The PDK used here is ASAP7 with modified .lib files: the timing, capacitance and power values were changed, while the .lef, .gds and wire RC files are unchanged. All results below are for the modified .lib, and differ from what the original PDK gives.

[src/rtl/poll_pkg.sv]
// Shared definitions for the polling booth controller.
//   state_t     : booth session FSM states (encoding visible on o_state)
//   N_CAND_DEF  : default number of candidates
//   VOTES_W     : width of the accepted-vote tally
package poll_pkg;

    localparam int N_CAND_DEF = 4;
    localparam int VOTES_W    = 32;

    typedef enum logic [2:0] {
        IDLE    = 3'd0,
        ARMED   = 3'd1,
        COMMIT  = 3'd2,
        RELEASE = 3'd3,
        CLOSED  = 3'd4
    } state_t;

endpackage

[src/rtl/vote_sync.sv]
// Two-flop synchronizer for the asynchronous candidate buttons, plus
// classification flags of the synchronized vector.
//   clk, clear : clock and synchronous active-high reset
//   vote       : raw button inputs (asynchronous)
//   vs         : synchronized button vector
//   one_hot    : exactly one button pressed
//   multi      : more than one button pressed
//   none       : no button pressed
module vote_sync #(
    parameter int N = 4
) (
    input  logic         clk,
    input  logic         clear,
    input  logic [N-1:0] vote,
    output logic [N-1:0] vs,
    output logic         one_hot,
    output logic         multi,
    output logic         none
);

    logic [N-1:0] meta_q;
    logic [N-1:0] sync_q;

    always_ff @(posedge clk) begin
        if (clear) begin
            meta_q <= '0;
            sync_q <= '0;
        end else begin
            meta_q <= vote;
            sync_q <= meta_q;
        end
    end

    assign vs      = sync_q;
    assign none    = (sync_q == '0);
    assign one_hot = $onehot(sync_q);
    assign multi   = !none && !one_hot;

endmodule

[src/rtl/booth_controller.sv]
// Voter session sequencer for one polling booth. An officer arms the booth,
// a single synchronized button press is committed as a one-cycle increment
// pulse to that candidate's counter, multi-presses are rejected and retried,
// idle sessions time out and poll close locks the booth until clear.
//   clk, clear   : clock and synchronous active-high reset
//   i_arm        : arm booth for one voter (level)
//   i_close      : poll close request
//   i_tally_clr  : zero the counter bank (honoured in IDLE/CLOSED only)
//   i_vote       : candidate buttons, asynchronous
//   o_inc        : one-cycle increment pulse per candidate counter
//   o_cnt_clear  : one-cycle clear pulse to every counter
//   o_ready      : booth lamp, high while ARMED
//   o_reject     : one-cycle pulse on a multi-button press
//   o_timeout    : one-cycle pulse when an ARMED session expires
//   o_votes_cast : saturating total of accepted votes
//   o_state      : current FSM state (debug)
// Every output is driven straight from a flop.
module booth_controller
    import poll_pkg::*;
#(
    parameter int N_CAND         = N_CAND_DEF,
    parameter int TIMEOUT_CYCLES = 1000
) (
    input  logic               clk,
    input  logic               clear,
    input  logic               i_arm,
    input  logic               i_close,
    input  logic               i_tally_clr,
    input  logic [N_CAND-1:0]  i_vote,
    output logic [N_CAND-1:0]  o_inc,
    output logic               o_cnt_clear,
    output logic               o_ready,
    output logic               o_reject,
    output logic               o_timeout,
    output logic [VOTES_W-1:0] o_votes_cast,
    output logic [2:0]         o_state
);

    localparam int            TW     = $clog2(TIMEOUT_CYCLES + 1);
    localparam logic [TW-1:0] T_LAST = TW'(TIMEOUT_CYCLES - 1);
    localparam logic [TW-1:0] T_MAX  = '1;

    logic [N_CAND-1:0] vs;
    logic              vs_one_hot;
    logic              vs_multi;
    logic              vs_none;

    vote_sync #(.N(N_CAND)) u_vote_sync (
        .clk     (clk),
        .clear   (clear),
        .vote    (i_vote),
        .vs      (vs),
        .one_hot (vs_one_hot),
        .multi   (vs_multi),
        .none    (vs_none)
    );

    state_t             state_q, state_d;
    logic [TW-1:0]      timer_q, timer_d;
    logic               pend_q, pend_d;     // close seen during COMMIT/RELEASE
    logic               retry_q, retry_d;   // re-arm after a rejected press
    logic [N_CAND-1:0]  inc_q, inc_d;       // latched one-hot candidate
    logic               cnt_clear_q, cnt_clear_d;
    logic               ready_q, ready_d;
    logic               reject_q, reject_d;
    logic               timeout_q, timeout_d;
    logic [VOTES_W-1:0] votes_q, votes_d;

    always_ff @(posedge clk) begin
        if (clear) begin
            state_q     <= IDLE;
            timer_q     <= '0;
            pend_q      <= 1'b0;
            retry_q     <= 1'b0;
            inc_q       <= '0;
            cnt_clear_q <= 1'b0;
            ready_q     <= 1'b0;
            reject_q    <= 1'b0;
            timeout_q   <= 1'b0;
            votes_q     <= '0;
        end else begin
            state_q     <= state_d;
            timer_q     <= timer_d;
            pend_q      <= pend_d;
            retry_q     <= retry_d;
            inc_q       <= inc_d;
            cnt_clear_q <= cnt_clear_d;
            ready_q     <= ready_d;
            reject_q    <= reject_d;
            timeout_q   <= timeout_d;
            // Only written when it actually changes, so the tally holds
            // its value between commits and tally clears.
            if (votes_d != votes_q) begin
                votes_q <= votes_d;
            end
        end
    end

    always_comb begin
        state_d     = state_q;
        timer_d     = timer_q;
        pend_d      = pend_q;
        retry_d     = retry_q;
        inc_d       = '0;
        cnt_clear_d = 1'b0;
        reject_d    = 1'b0;
        timeout_d   = 1'b0;
        votes_d     = votes_q;

        case (state_q)
            IDLE: begin
                if (i_tally_clr) begin
                    cnt_clear_d = 1'b1;
                    votes_d     = '0;
                end
                if (i_close || pend_q) begin
                    state_d = CLOSED;
                    pend_d  = 1'b0;
                end else if (i_arm) begin
                    state_d = ARMED;
                end
            end
            ARMED: begin
                if (i_close || pend_q) begin
                    state_d = CLOSED;
                    pend_d  = 1'b0;
                end else if (vs_one_hot) begin
                    // The increment pulse is issued on entry so that it
                    // coincides with the single COMMIT cycle.
                    state_d = COMMIT;
                    inc_d   = vs;
                    if (votes_q != '1) begin
                        votes_d = votes_q + VOTES_W'(1);
                    end
                end else if (vs_multi) begin
                    state_d  = RELEASE;
                    reject_d = 1'b1;
                    retry_d  = 1'b1;
                end else if (timer_q == T_LAST) begin
                    state_d   = IDLE;
                    timeout_d = 1'b1;
                end else if (timer_q != T_MAX) begin
                    timer_d = timer_q + TW'(1);
                end
            end
            COMMIT: begin
                if (i_close) begin
                    pend_d = 1'b1;
                end
                state_d = RELEASE;
            end
            RELEASE: begin
                if (i_close) begin
                    pend_d = 1'b1;
                end
                if (vs_none) begin
                    if (retry_q) begin
                        retry_d = 1'b0;
                        state_d = ARMED;
                    end else begin
                        state_d = IDLE;
                    end
                end
            end
            CLOSED: begin
                if (i_tally_clr) begin
                    cnt_clear_d = 1'b1;
                    votes_d     = '0;
                end
            end
            default: begin
                state_d = IDLE;
            end
        endcase

        // Fresh timer on every ARMED entry; idle value outside ARMED.
        if (state_q != ARMED || state_d != ARMED) begin
            timer_d = '0;
        end

        ready_d = (state_d == ARMED);
    end

    assign o_inc        = inc_q;
    assign o_cnt_clear  = cnt_clear_q;
    assign o_ready      = ready_q;
    assign o_reject     = reject_q;
    assign o_timeout    = timeout_q;
    assign o_votes_cast = votes_q;
    assign o_state      = state_q;

endmodule

[config.mk]
export PLATFORM = asap7
export DESIGN_NAME = booth_controller
export DESIGN_NICKNAME = d
export VERILOG_FILES = /design/src/rtl/poll_pkg.sv /design/src/rtl/vote_sync.sv /design/src/rtl/booth_controller.sv
export SDC_FILE = /design/constraint.sdc
export NUM_CORES = 1
export LEC_CHECK = 0
export ABC_AREA = 1
export BUFFER_PORTS_ARGS = -buffer_cell BUFx2_ASAP7_75t_R
export CORE_ASPECT_RATIO = 1.4
export CORE_MARGIN = 1
export CORE_UTILIZATION = 50
export CORNER = TC
export CTS_BUF_LIST = BUFx8_ASAP7_75t_R
export DETAILED_ROUTE_END_ITERATION = 8
export PLACE_DENSITY = 0.83
export SLEW_MARGIN = 0
export SYNTH_ARGS = -nofsm -noshare
export SYNTH_HDL_FRONTEND = slang
export SYNTH_SLANG_ARGS = --single-unit
export TC_NLDM_LIB_FILES = /design/modified/asap7sc7p5t_AO_RVT_TT_nldm_211120.lib /design/modified/asap7sc7p5t_INVBUF_RVT_TT_nldm_220122.lib /design/modified/asap7sc7p5t_OA_RVT_TT_nldm_211120.lib /design/modified/asap7sc7p5t_SIMPLE_RVT_TT_nldm_211120.lib /design/modified/asap7sc7p5t_SEQ_RVT_TT_nldm_220123.lib
[constraint.sdc]
# times in ps, capacitances in fF
create_clock -name clk -period 270 [get_ports clk]
set_input_delay 13.5 -clock clk [delete_from_list [all_inputs] [get_ports clk]]
set_output_delay 13.5 -clock clk [all_outputs]
set_load 2 [all_outputs]
[asap7_excerpts/config.mk]
# From asap7/config.mk (excerpt)
# The design's config.mk overrides what is set with ?=.
export DONT_USE_CELLS          = *x1p*_ASAP7* *xp*_ASAP7*
export DONT_USE_CELLS          += SDF* ICG*
export MIN_ROUTING_LAYER       ?= M2
export MIN_CLK_ROUTING_LAYER   ?= M4
export MAX_ROUTING_LAYER       ?= M7
[asap7_excerpts/tech.lef]
# From asap7/lef/asap7_tech_1x_201209.lef (excerpt)
LAYER M2
  TYPE ROUTING ;
  DIRECTION HORIZONTAL ;
  WIDTH 0.018 ;
  PITCH 0.045 0.036 ;
END M2
LAYER M3
  TYPE ROUTING ;
  DIRECTION VERTICAL ;
  PITCH 0.036 ;
  WIDTH 0.018 ;
END M3
LAYER M4
  TYPE ROUTING ;
  DIRECTION HORIZONTAL ;
  PITCH 0.048 ;
  WIDTH 0.024 ;
END M4
LAYER M5
  TYPE ROUTING ;
  DIRECTION VERTICAL ;
  PITCH 0.048 ;
  WIDTH 0.024 ;
END M5
LAYER M6
  TYPE ROUTING ;
  DIRECTION HORIZONTAL ;
  PITCH 0.064 ;
  WIDTH 0.032 ;
END M6
LAYER M7
  TYPE ROUTING ;
  DIRECTION VERTICAL ;
  PITCH 0.064 ;
  WIDTH 0.032 ;
  TYPE ROUTING ;
  DIRECTION VERTICAL ;
END M7
# From asap7/lef/asap7sc7p5t_28_R_1x_220121a.lef (excerpt)
SITE asap7sc7p5t
  CLASS CORE ;
  SIZE 0.054 BY 0.270 ;
END asap7sc7p5t
[asap7_excerpts/setRC.tcl]
# From asap7/setRC.tcl (excerpt)
# Resistance in kohm and capacitance in fF, per um of wire. Final timing uses extracted values instead.
set_layer_rc -layer M2 -resistance 4.62311E-02 -capacitance 1.84542E-01
set_layer_rc -layer M3 -resistance 3.63251E-02 -capacitance 1.53955E-01
set_layer_rc -layer M4 -resistance 2.03083E-02 -capacitance 1.89434E-01
set_layer_rc -layer M5 -resistance 1.93005E-02 -capacitance 1.71593E-01
set_layer_rc -layer M6 -resistance 1.18619E-02 -capacitance 1.76146E-01
set_layer_rc -layer M7 -resistance 1.25311E-02 -capacitance 1.47030E-01
set_wire_rc -signal -resistance 3.23151E-02 -capacitance 1.73323E-01
set_wire_rc -clock -resistance 5.13971E-02 -capacitance 1.44549E-01
[asap7_excerpts/modified/cells.lib]
/* modified .lib: these are not the original PDK's values */
/* An excerpt, not the whole library; the values are the modified ones that the flow read. Cells:
   for some kinds of gate, the type with the most total area after synthesis of run 1. Some cells of
   the worst setup path after layout of run 1 are included. Some of that path's arcs have their
   delay table, with only the index points near the path's slews and loads. Further tables are
   examples, with their first few index points only. All files have the units and conditions of the
   first. Everything else is left out. */
/* /design/modified/asap7sc7p5t_AO_RVT_TT_nldm_211120.lib (modified) */
library (asap7sc7p5t_AO_RVT_TT_nldm_211120) {
  delay_model : table_lookup;
  capacitive_load_unit (1,ff);
  leakage_power_unit : "1pW";
  time_unit : "1ps";
  voltage_unit : "1V";
  nom_voltage : 0.7;
  lu_table_template (delay_template_7x7_x1) {
    variable_1 : input_net_transition;
    variable_2 : total_output_net_capacitance;
  }
  cell (AOI21x1_ASAP7_75t_R) {
    area : 0.11664;
    leakage_power () {
      value : 134.577;
    }
    pin (Y) {
      direction : output;
      function : "(!A1 * !B) + (!A2 * !B)";
      timing () {
        related_pin : "A1";
        timing_sense : negative_unate;
        timing_type : combinational;
        cell_rise (delay_template_7x7_x1) {
          index_1 ("5, 10, 20, 40");
          index_2 ("0.72, 1.44");
          values ( \
            "8.98102, 11.6998", \
            "10.1225, 12.8576", \
            "12.1313, 15.1707", \
            "14.9662, 18.581" \
          );
        }
      }
    }
    pin (A1) {
      direction : input;
      capacitance : 1.02352;
    }
    pin (A2) {
      direction : input;
      capacitance : 0.886226;
    }
    pin (B) {
      direction : input;
      capacitance : 1.04362;
    }
  }
}
/* /design/modified/asap7sc7p5t_INVBUF_RVT_TT_nldm_220122.lib (modified) */
library (asap7sc7p5t_INVBUF_RVT_TT_nldm_211120) {
  lu_table_template (delay_template_7x7_x1) {
    variable_1 : input_net_transition;
    variable_2 : total_output_net_capacitance;
  }
  cell (BUFx2_ASAP7_75t_R) {
    area : 0.0729;
    leakage_power () {
      value : 139.155;
    }
    pin (Y) {
      direction : output;
      function : "A";
      timing () {
        related_pin : "A";
        timing_sense : positive_unate;
        timing_type : combinational;
        cell_rise (delay_template_7x7_x1) {
          index_1 ("20, 40");
          index_2 ("2.88, 5.76");
          values ( \
            "25.7702, 31.8505", \
            "31.3504, 37.4941" \
          );
        }
      }
    }
    pin (A) {
      direction : input;
      capacitance : 0.395366;
    }
  }
  cell (INVx1_ASAP7_75t_R) {
    area : 0.04374;
    leakage_power () {
      value : 32.7416;
    }
    pin (Y) {
      direction : output;
      function : "!A";
    }
    pin (A) {
      direction : input;
      capacitance : 0.52074;
    }
  }
  cell (INVx2_ASAP7_75t_R) {
    area : 0.05832;
    pin (Y) {
      direction : output;
      function : "!A";
      timing () {
        related_pin : "A";
        timing_sense : negative_unate;
        timing_type : combinational;
        cell_fall (delay_template_7x7_x1) {
          index_1 ("20, 40, 80");
          index_2 ("1.44, 2.88");
          values ( \
            "8.82748, 11.9392", \
            "11.5918, 15.8927", \
            "15.1242, 21.0736" \
          );
        }
      }
    }
    pin (A) {
      direction : input;
      capacitance : 1.00196;
    }
  }
}
/* /design/modified/asap7sc7p5t_OA_RVT_TT_nldm_211120.lib (modified) */
library (asap7sc7p5t_OA_RVT_TT_nldm_211120) {
  lu_table_template (delay_template_7x7_x1) {
    variable_1 : input_net_transition;
    variable_2 : total_output_net_capacitance;
  }
  cell (OAI21x1_ASAP7_75t_R) {
    area : 0.11664;
    leakage_power () {
      value : 162.499;
    }
    pin (Y) {
      direction : output;
      function : "(!A1 * !A2) + (!B)";
      timing () {
        related_pin : "A1";
        timing_sense : negative_unate;
        timing_type : combinational;
        cell_rise (delay_template_7x7_x1) {
          index_1 ("5, 10, 20, 40");
          index_2 ("2.88, 5.76, 11.52");
          values ( \
            "13.186, 21.0174, 36.6294", \
            "14.2929, 22.0991, 37.7374", \
            "16.614, 24.41, 39.9795", \
            "21.2044, 29.1917, 44.621" \
          );
        }
      }
    }
    pin (A1) {
      direction : input;
      capacitance : 1.17914;
    }
    pin (A2) {
      direction : input;
      capacitance : 1.00965;
    }
    pin (B) {
      direction : input;
      capacitance : 1.32573;
    }
  }
}
/* /design/modified/asap7sc7p5t_SIMPLE_RVT_TT_nldm_211120.lib (modified) */
library (asap7sc7p5t_SIMPLE_RVT_TT_nldm_211120) {
  lu_table_template (delay_template_7x7_x1) {
    variable_1 : input_net_transition;
    variable_2 : total_output_net_capacitance;
  }
  power_lut_template (power_template_7x7_x1) {
    variable_1 : input_transition_time;
    variable_2 : total_output_net_capacitance;
  }
  cell (AND3x1_ASAP7_75t_R) {
    area : 0.08748;
    leakage_power () {
      value : 65.494;
    }
    pin (Y) {
      direction : output;
      function : "(A * B * C)";
      timing () {
        related_pin : "A";
        timing_sense : positive_unate;
        timing_type : combinational;
        cell_rise (delay_template_7x7_x1) {
          index_1 ("10, 20, 40");
          index_2 ("0.72, 1.44, 2.88");
          values ( \
            "22.503, 26.2178, 32.4203", \
            "25.2831, 28.8912, 35.1547", \
            "30.0099, 33.7262, 40.0691" \
          );
        }
      }
    }
    pin (A) {
      direction : input;
      capacitance : 0.495394;
    }
    pin (B) {
      direction : input;
      capacitance : 0.464533;
    }
    pin (C) {
      direction : input;
      capacitance : 0.463924;
    }
  }
  cell (NAND2x1_ASAP7_75t_R) {
    area : 0.08748;
    leakage_power () {
      value : 95.7973;
    }
    pin (Y) {
      direction : output;
      function : "(!A) + (!B)";
      timing () {
        related_pin : "B";
        timing_sense : negative_unate;
        timing_type : combinational;
        cell_rise (delay_template_7x7_x1) {
          index_1 ("10, 20, 40");
          index_2 ("0.72, 1.44");
          values ( \
            "10.0604, 13.0369", \
            "13.1753, 16.6121", \
            "17.5981, 22.2872" \
          );
        }
      }
      internal_power () {
        related_pin : "B";
        rise_power (power_template_7x7_x1) {
          index_1 ("5, 10, 20");
          index_2 ("0.72, 1.44");
          values ( \
            "0.242369, 0.25201", \
            "0.232834, 0.240388", \
            "0.223401, 0.229149" \
          );
        }
      }
    }
    pin (A) {
      direction : input;
      capacitance : 0.990183;
    }
    pin (B) {
      direction : input;
      capacitance : 0.990331;
    }
  }
  cell (NOR2x1_ASAP7_75t_R) {
    area : 0.08748;
    leakage_power () {
      value : 55.8027;
    }
    pin (Y) {
      direction : output;
      function : "(!A * !B)";
      internal_power () {
        related_pin : "B";
        rise_power (power_template_7x7_x1) {
          index_1 ("5, 10");
          index_2 ("0.72, 1.44, 2.88");
          values ( \
            "0.33756, 0.344175, 0.348929", \
            "0.326858, 0.337037, 0.339861" \
          );
        }
      }
    }
    pin (A) {
      direction : input;
      capacitance : 0.75102;
    }
    pin (B) {
      direction : input;
      capacitance : 0.762885;
    }
  }
  cell (NOR3x1_ASAP7_75t_R) {
    area : 0.16038;
    pin (Y) {
      direction : output;
      function : "(!A * !B * !C)";
      timing () {
        related_pin : "A";
        timing_sense : negative_unate;
        timing_type : combinational;
        cell_fall (delay_template_7x7_x1) {
          index_1 ("20, 40");
          index_2 ("1.44, 2.88");
          values ( \
            "14.0194, 18.3607", \
            "18.3071, 23.936" \
          );
        }
      }
    }
    pin (A) {
      direction : input;
      capacitance : 0.98688;
    }
    pin (B) {
      direction : input;
      capacitance : 0.958658;
    }
    pin (C) {
      direction : input;
      capacitance : 0.9264;
    }
  }
  cell (OR3x1_ASAP7_75t_R) {
    area : 0.08748;
    leakage_power () {
      value : 66.187;
    }
    pin (Y) {
      direction : output;
      function : "(A) + (B) + (C)";
      timing () {
        related_pin : "A";
        timing_sense : positive_unate;
        timing_type : combinational;
        cell_rise (delay_template_7x7_x1) {
          index_1 ("5, 10");
          index_2 ("0.72, 1.44");
          values ( \
            "15.6995, 19.3107", \
            "17.6769, 21.2812" \
          );
        }
      }
    }
    pin (A) {
      direction : input;
      capacitance : 0.597424;
    }
    pin (B) {
      direction : input;
      capacitance : 0.558593;
    }
    pin (C) {
      direction : input;
      capacitance : 0.558881;
    }
  }
  cell (XOR2x2_ASAP7_75t_R) {
    area : 0.16038;
    leakage_power () {
      value : 282.368;
    }
    pin (Y) {
      direction : output;
      function : "(A * !B) + (!A * B)";
      timing () {
        related_pin : "A";
        timing_sense : positive_unate;
        timing_type : combinational;
        when : "!B";
        cell_rise (delay_template_7x7_x1) {
          index_1 ("5, 10");
          index_2 ("1.44, 2.88");
          values ( \
            "17.9179, 20.9567", \
            "18.8562, 21.893" \
          );
        }
      }
    }
    pin (A) {
      direction : input;
      capacitance : 0.709044;
    }
    pin (B) {
      direction : input;
      capacitance : 0.748464;
    }
  }
}
/* /design/modified/asap7sc7p5t_SEQ_RVT_TT_nldm_220123.lib (modified) */
library (asap7sc7p5t_SEQ_RVT_TT_nldm_220123) {
  lu_table_template (delay_template_7x7) {
    variable_1 : input_net_transition;
    variable_2 : total_output_net_capacitance;
  }
  power_lut_template (passive_power_template_7x1) {
    variable_1 : input_transition_time;
  }
  cell (DFFHQNx1_ASAP7_75t_R) {
    area : 0.2916;
    leakage_power () {
      value : 140.14;
    }
    pin (QN) {
      direction : output;
      function : "IQN";
      timing () {
        related_pin : "CLK";
        timing_sense : non_unate;
        timing_type : rising_edge;
        cell_rise (delay_template_7x7) {
          index_1 ("10, 20, 40");
          index_2 ("2.88, 5.76");
          values ( \
            "61.4278, 74.7336", \
            "64.6866, 77.9935", \
            "70.0953, 83.3979" \
          );
        }
      }
    }
    pin (CLK) {
      direction : input;
      capacitance : 0.370294;
      internal_power () {
        when : "(!D * !QN)";
        fall_power (passive_power_template_7x1) {
          index_1 ("5, 10");
          values ( \
            "0.614006, 0.610333" \
          );
        }
      }
    }
    pin (D) {
      direction : input;
      capacitance : 0.435881;
    }
    ff (IQN,IQNN) {
      clocked_on : "CLK";
      next_state : "!D";
    }
  }
}
# results with the modified .lib
### Cells and area after synthesis of run 1, for the excerpt's cell types

Cells by type
* DFFHQNx1: count 63, area 18.371 um^2
* NOR2x1: count 63, area 5.511 um^2
* NAND2x1: count 39, area 3.412 um^2
* INVx1: count 75, area 3.280 um^2
* OAI21x1: count 26, area 3.033 um^2
* AOI21x1: count 22, area 2.566 um^2
* AND3x1: count 28, area 2.449 um^2
* NOR3x1: count 14, area 2.245 um^2
* XOR2x2: count 8, area 1.283 um^2
* INVx2: count 15, area 0.875 um^2
* BUFx2: count 11, area 0.802 um^2
* OR3x1: count 4, area 0.350 um^2
* types not in the excerpt (31): count 126, area 14.959 um^2
* all cells: count 494, area 59.136 um^2

### Cell delays on the worst setup path of the routed design of run 1

Loads are pin plus wire capacitance. Wire resistance can move a delay away from a plain table lookup.

* path kind: register to register
* clock arrival at the launching flip-flop: 49.6 ps

Arc by arc
* DFFHQNx1: pins CLK to QN, edge in and out rise to rise, wire delay to the input 0.0 ps, input slew 13.0 ps, output load 2.96 fF, cell delay 62.7 ps, arrival at the output 112.3 ps
* INVx1: pins A to Y, edge in and out rise to fall, wire delay to the input 0.3 ps, input slew 38.2 ps, output load 1.78 fF, cell delay 17.4 ps, arrival at the output 130.0 ps
* NAND2x1: pins B to Y, edge in and out fall to rise, wire delay to the input 0.3 ps, input slew 19.9 ps, output load 1.18 fF, cell delay 15.3 ps, arrival at the output 145.5 ps
* NOR3x1: pins A to Y, edge in and out rise to fall, wire delay to the input 0.1 ps, input slew 23.5 ps, output load 1.52 fF, cell delay 15.0 ps, arrival at the output 160.6 ps
* AOI21x1: pins A1 to Y, edge in and out fall to rise, wire delay to the input 0.2 ps, input slew 17.8 ps, output load 1.05 fF, cell delay 13.0 ps, arrival at the output 173.8 ps
* NOR2x1: pins B to Y, edge in and out rise to fall, wire delay to the input 0.1 ps, input slew 15.8 ps, output load 1.46 fF, cell delay 11.7 ps, arrival at the output 185.6 ps
* OAI21x1: pins A1 to Y, edge in and out fall to rise, wire delay to the input 0.2 ps, input slew 17.8 ps, output load 4.65 fF, cell delay 20.5 ps, arrival at the output 206.3 ps
* INVx2: pins A to Y, edge in and out rise to fall, wire delay to the input 0.8 ps, input slew 34.4 ps, output load 1.47 fF, cell delay 10.9 ps, arrival at the output 218.0 ps
* NOR2x1: pins A to Y, edge in and out fall to rise, wire delay to the input 0.1 ps, input slew 11.8 ps, output load 1.11 fF, cell delay 11.3 ps, arrival at the output 229.4 ps
* AND3x1: pins A to Y, edge in and out rise to rise, wire delay to the input 0.1 ps, input slew 13.4 ps, output load 1.91 fF, cell delay 29.1 ps, arrival at the output 258.6 ps
* BUFx2: pins A to Y, edge in and out rise to rise, wire delay to the input 0.2 ps, input slew 23.3 ps, output load 4.38 fF, cell delay 29.7 ps, arrival at the output 288.5 ps
* AND3x1: pins B to Y, edge in and out rise to rise, wire delay to the input 0.2 ps, input slew 24.2 ps, output load 0.53 fF, cell delay 25.4 ps, arrival at the output 314.1 ps

* arrival: 314.1 ps
* required time: 309.7 ps
* setup slack: -4.5 ps

# results with the modified .lib
==> results of run 1 <==
==> timing repair <==
item / CTS / global route
gates resized for setup: 0 / 4
endpoints found under the hold margin: 7 / 0
setup buffers: 5 / 5
pin swaps: 3 / 4
endpoints found under the setup margin: 4 / 16
cloned: 0 / 1
hold buffers: 12 / 0
==> cells by family (layout without fill, tap and decap cells) <==
kind of cell | Yosys count | count (layout)
AOI/OAI and AO/OA | 91 | 91
xor gates and xnor gates | 11 | 11
buffers and inverters | 115 | 247
DFF | 63 | 63
and+or+nand+nor | 214 | 214
==> flip-flops by register name, indices dropped and copies added (netlist names) <==
register,cells
o_cnt_clear,1
o_inc,4
o_ready,1
o_reject,1
o_state,3
o_timeout,1
o_votes_cast,32
pend_q,1
retry_q,1
timer_q,10
u_vote_sync.meta_q,4
u_vote_sync.vs,4
==> critical path, cell delays in order (launching register included) <==
cell and delay (ps):
DFFHQNx1 63, INVx1 17, NAND2x1 15, NOR3x1 15
AOI21x1 13, NOR2x1 12, OAI21x1 20, INVx2 11
NOR2x1 11, AND3x1 29, BUFx2 30, AND3x1 25
==> layer usage <==
metal / GRT usage, % / vias to the layer above
M3: 21.37 / 230
M1: - / 1826
M2: 16.84 / 2431
M7: 0 / -
M5: 3.230 / 0
M6: 0 / 0
M4: 2.326 / 48
==> stage by stage <==
step / power (mW) / hold slack [ps] / cells / utilization (%)
after floorplan: 0.3532 / 15.16 / 494 / -
after global placement: 0.3681 / 33.65 / 681 / 59.89
after detailed placement: 0.3685 / 34.06 / 681 / 59.89
after CTS: 0.5993 / 2.622 / 714 / 62.94
after global routing: 0.6128 / 3.142 / 720 / 63.54
final: 0.5992 / 3.507 / 720 / 63.54
==> placed cells by master, fill, tap and decap left out, types with 4 or more instances in the layout <==
master	Yosys	final
XOR2x2	8	8
AOI21x1	22	22
NAND2x2	6	6
DFFHQNx1	63	63
BUFx3	3	68
INVx2	15	19
OA211x2	5	5
NAND3x1	4	4
BUFx8	0	11
INVx3	4	4
OA21x2	13	13
AO21x1	12	12
NOR2x2	13	14
INVx1	75	75
AOI22x1	7	7
AND4x1	15	14
NOR3x1	14	14
OAI21x1	26	26
AND2x2	18	17
NOR2x1	63	62
BUFx2	11	64
BUFx6f	4	4
OR3x1	4	4
NAND2x1	39	39
AND3x1	28	28
==> cell type report <==
cell class,count,area (um2)
timing repair buffer,136,11.20
fill,626,42.22
clock buffer,11,1.925
clock inverter,5,0.2916
sequential,63,18.37
inverter,95,4.578
multi-input combinational,316,34.48
tap,94,2.741
==> path summary, 6_finish.rpt <==
path,from,endpoint,cells after the start
max,timer_q[5]$_SDFFE_PP0P_,timer_q[2]$_SDFFE_PP0P_,11
min,i_tally_clr,o_cnt_clear$_SDFF_PP0_,3
max reg2reg,timer_q[5]$_SDFFE_PP0P_,timer_q[2]$_SDFFE_PP0P_,11
min reg2reg,u_vote_sync.meta_q[0]$_SDFF_PP0_,u_vote_sync.vs[0]$_SDFF_PP0_,1
==> report_power, final <==
group          leakage, nW  switching [mW]  internal [mW]
Clock                 2.84          0.0887          0.143
Sequential            8.45         0.00210          0.301
Combinational         51.6          0.0355         0.0283
==> results.yml, run 1 <==
routing:
  via_per_inst: 6.299
  ant_nets: 0
  maxUsedRoutingLayer: "M5"
  dr_wl_m3_um: 692
  m2_length_um: 379
  wl_m4_um: 93
  drc: 0
  num_vias: 4535
  firstDrtPassIters: 4
  wl_mm: 1.208
  drtIter0Drc: 44
  post_drt_wl_per_cell_um: 1.678
logic_synthesis:
  synth_compound_area_share_pct: 17.92
  synth-seq-cells: 63
  synth-simple-area-share_pct: 37.15
  synth_xor_area_share_pct: 3.008
  yosys_warnings: 1
  synth_top_area_cell: "DFFHQNx1"
  synthDominantCellAreaShare_pct: 31.07
  synth_comb_area_leader: "simple AND/OR/NAND/NOR gates"
  synth_commonest_cells: "INVx1, DFFHQNx1, NOR2x1"
  ys_top_cells_by_area: "DFFHQNx1, NOR2x1, NAND2x1"
  synth_cell_types: 43
  netlist_area_um2: 59.14
  synthAdderAreaFrac_pct: 0
  synth_nets: 503
  postSynthAreaPerCell_um2: 0.1197
  synth_ff_type: "DFFHQNx1"
  synthCells: 494
  async_reset_ff_share_pct: 0
  synthMostInstantiatedCell: "INVx1"
  ys_seq_area_share_pct: 31.07
clocking:
  worstSkewPairLatency_ps: 50
  cts.sinks: 63
  clock_path_buffers: 2
  clk_pin_slew_ps: 14
  clockRootBuffer: "BUFx8"
  htreeDepth: 3
  cts_tree: "done"
  numCtsBuffers: 9
die:
  rows: 47
  ios: 52
  core-area_um2: 115.8
  initial_core_util_pct: 51.06
  die_height_um: 14.87
  die_area_um2: 166.4
  die_x_um: 11.19
timing:
  worst_slack_ps: -4.463
  rsz0062_at_grt: "true"
  setup_viol: 3
  period_needed_ps: 274.5
  final.setup_skew_ps: 2.513
  fin_crit_sh_pct: 101.7
  fin_setup_tns_ps: -12.09
  worst_slew_pin_slew_ps: 69.33
  slew_violations: 0
  hold_viol_final: 0
  fmax_mhz: 3643
  slew_headroom_pct: 78.33
placement:
  dp_slack_ps: -0.5964
  hpwl_um: 943.2
  portBuffers: 51
  dpl_cell_area_um2: 69.36
  routabilityCongestion: 0.6240
setup_path:
  r2r_slack_ps: -4
  critPathArrivalTime_ps: 314
  cp.required_ps: 310
  worstPathMaxFanout: 4
  critPathCaptureType: "flop"
  start_kind: "flop"
  path_class: "flop to flop"
power_and_ir_drop:
  leakage_nw: 62.88
  power.density_nw_per_um2: 8143
  ir_drop_v: 0.003256
finish:
  stdcell_area_um2: 73.59
  antennaDiodeCount: 0
  fin_nets: 630
  drive_above_1_share_pct: 39.46
  syn2layout_area_growth_pct: 24.43
outcome:
  outcome: "finished with violations"
  failed_checks: "negative setup slack"
grt:
  track_usage_pct: 9.165
  grt_max_degree: 32
  grt_pass1_vias: 4448
  grt_first_pass_wirelength_mm: 1.976
  overflow: 0
hold_path:
  hp-class: "input port to flop"
flow_run:
  drv_cap: 0
Power figures use the tool's default switching activity.
==> run 2: changes to the inputs <==
Settings changed: BUFFER_PORTS_ARGS -buffer_cell BUFx2_ASAP7_75t_R to -buffer_cell BUFx4_ASAP7_75t_R.
# results with the modified .lib
==> results.yml, run 2 (synthesis gave the netlist of run 1 again) <==
power_and_ir_drop:
  leakage_nw: 70.74
  totalPowerFinal_mw: 0.5954
  power.density_nw_per_um2: 7769
  ir_drop_v: 0.002764
setup_path:
  r2r_cells: 9
  r2r_start: "u_vote_sync.vs[2]$_SDFF_PP0_"
  r2r_slack_ps: -6
  worstPathMaxFanout: 4
  path_class: "flop to flop"
  start_kind: "flop"
  setup.worst_path.end: "timer_q[4]$_SDFFE_PP0P_"
  critPathArrivalTime_ps: 322
  r2r-end: "timer_q[4]$_SDFFE_PP0P_"
  cp.required_ps: 316
  cp-startpoint: "u_vote_sync.vs[2]$_SDFF_PP0_"
  critPathCaptureType: "flop"
finish:
  drive_above_1_share_pct: 41.48
  layout_common_cells: "BUFx3, INVx1, DFFHQNx1, NOR2x1, BUFx4"
  fin_util_pct: 66.17
  stdcell_area_um2: 76.63
  fin_nets: 638
  fill_cells: 566
  syn2layout_area_growth_pct: 29.59
  antennaDiodeCount: 0
  largest_register_ffs: 32
  final_common_cell: "BUFx3"
die:
  ios: 52
  die_area_um2: 166.4
  die_x_um: 11.19
  die_height_um: 14.87
  core-area_um2: 115.8
  rows: 47
  initial_core_util_pct: 51.06
timing:
  fin_crit_sh_pct: 102.1
  fmax_mhz: 3628
  rsz0062_at_grt: "true"
  slew_violations: 0
  period_needed_ps: 275.7
  setup_viol: 10
  slew_headroom_pct: 77.53
  fin_setup_tns_ps: -21.01
  final.setup_skew_ps: 2.883
  worst_slew_pin_slew_ps: 71.90
  hold_viol_final: 0
  worst_slack_ps: -5.667
clocking:
  clk_pin_slew_ps: 14
  worstSkewPairLatency_ps: 51
  cts.sinks: 63
  clockRootBuffer: "BUFx8"
  cts_tree: "done"
  numCtsBuffers: 9
  htreeDepth: 3
  clock_path_buffers: 2
grt:
  grt_max_degree: 32
  grt_pass1_vias: 4392
  overflow: 0
  grt_first_pass_wirelength_mm: 1.975
  track_usage_pct: 9.162
routing:
  post_drt_wl_per_cell_um: 1.709
  ant_nets: 0
  wl_mm: 1.244
  drtIter0Drc: 83
  m2_length_um: 398
  via_per_inst: 6.255
  drc: 0
  num_vias: 4554
  wl_m4_um: 98
  firstDrtPassIters: 4
  dr_wl_m3_um: 714
placement:
  dpl_cell_area_um2: 70.93
  dp_slack_ps: -3.067
  routabilityCongestion: 0.5913
  portBuffers: 51
  hpwl_um: 940
outcome:
  failed_checks: "negative setup slack"
  outcome: "finished with violations"
hold_path:
  hp-class: "input port to flop"
  hold_start: "i_close"
flow_run:
  drv_cap: 0
-- run 2: cell count changes in the layout (fill, tap and decap cells not counted), sizes merged --
cell and delta:
BUF +7, INV +1
-- run 2: worst min path at each step --
stage                                             endpoint  slack, ps  depth (start not counted)
after floorplan                     o_cnt_clear$_SDFF_PP0_         15                          1
after global placement    u_vote_sync.meta_q[0]$_SDFF_PP0_         44                          2
after detailed placement  u_vote_sync.meta_q[3]$_SDFF_PP0_         44                          2
after CTS                              pend_q$_SDFFE_PP0P_          3                          3
after global routing                   pend_q$_SDFFE_PP0P_          3                          3
final                                  pend_q$_SDFFE_PP0P_          4                          3
-- run 2: worst max-delay path, stage by stage (launching register included) --
cell	delay [ps]
DFFHQNx1	57
INVx1	15
NOR2x1	15
NAND2x1	24
AND4x1	44
OR2x2	31
NOR2x1	11
AND3x1	20
BUFx3	26
OA211x2	25
-- run 2: report_power, final --
part           total [mW]  switching, mW  leakage, nW  internal, mW
logic              0.0727         0.0381         59.7        0.0345
clock network       0.220         0.0878         2.62         0.132
registers           0.303        0.00201         8.45         0.301
total               0.595          0.128         70.7         0.467
-- run 2: cell type report --
class | count | area, um2 | area share (%)
clock buffer | 10 | 1.750 | 2.283
clock inverter | 6 | 0.3353 | 0.4376
inverter | 95 | 4.622 | 6.031
multi-input combinational | 316 | 35.04 | 45.72
sequential | 63 | 18.37 | 23.97
tap | 94 | 2.741 | 3.577
timing repair buffer | 144 | 13.78 | 17.98
-- run 2: routing by layer --
layer  global-route usage (%)  vias to the layer above  part of all wire [%]
M7                          0                        -                     0
M6                          0                        0                     0
M5                      2.550                        0                   2.6
M4                      2.351                       41                   7.9
M3                      21.32                      229                    57
M2                      17.51                     2445                    32
M1                          -                     1839                     -
-- run 2: what timing repair did --
item | in CTS | in global routing
hold buffers | 6 | 0
hold endpoints to repair | 15 | 0
setup endpoints to repair | 4 | 28
setup buffers | 9 | 14
gates resized for setup | 3 | 15
cloned | 1 | 0
pin swaps | 5 | 26
-- run 2: per-stage QoR --
stage | hold slack (ps) | std cells
final | 3.642 | 728
after global routing | 2.559 | 728
after CTS | 2.863 | 714
after detailed placement | 44.44 | 682
after global placement | 44.36 | 682
after floorplan | 15.16 | 494
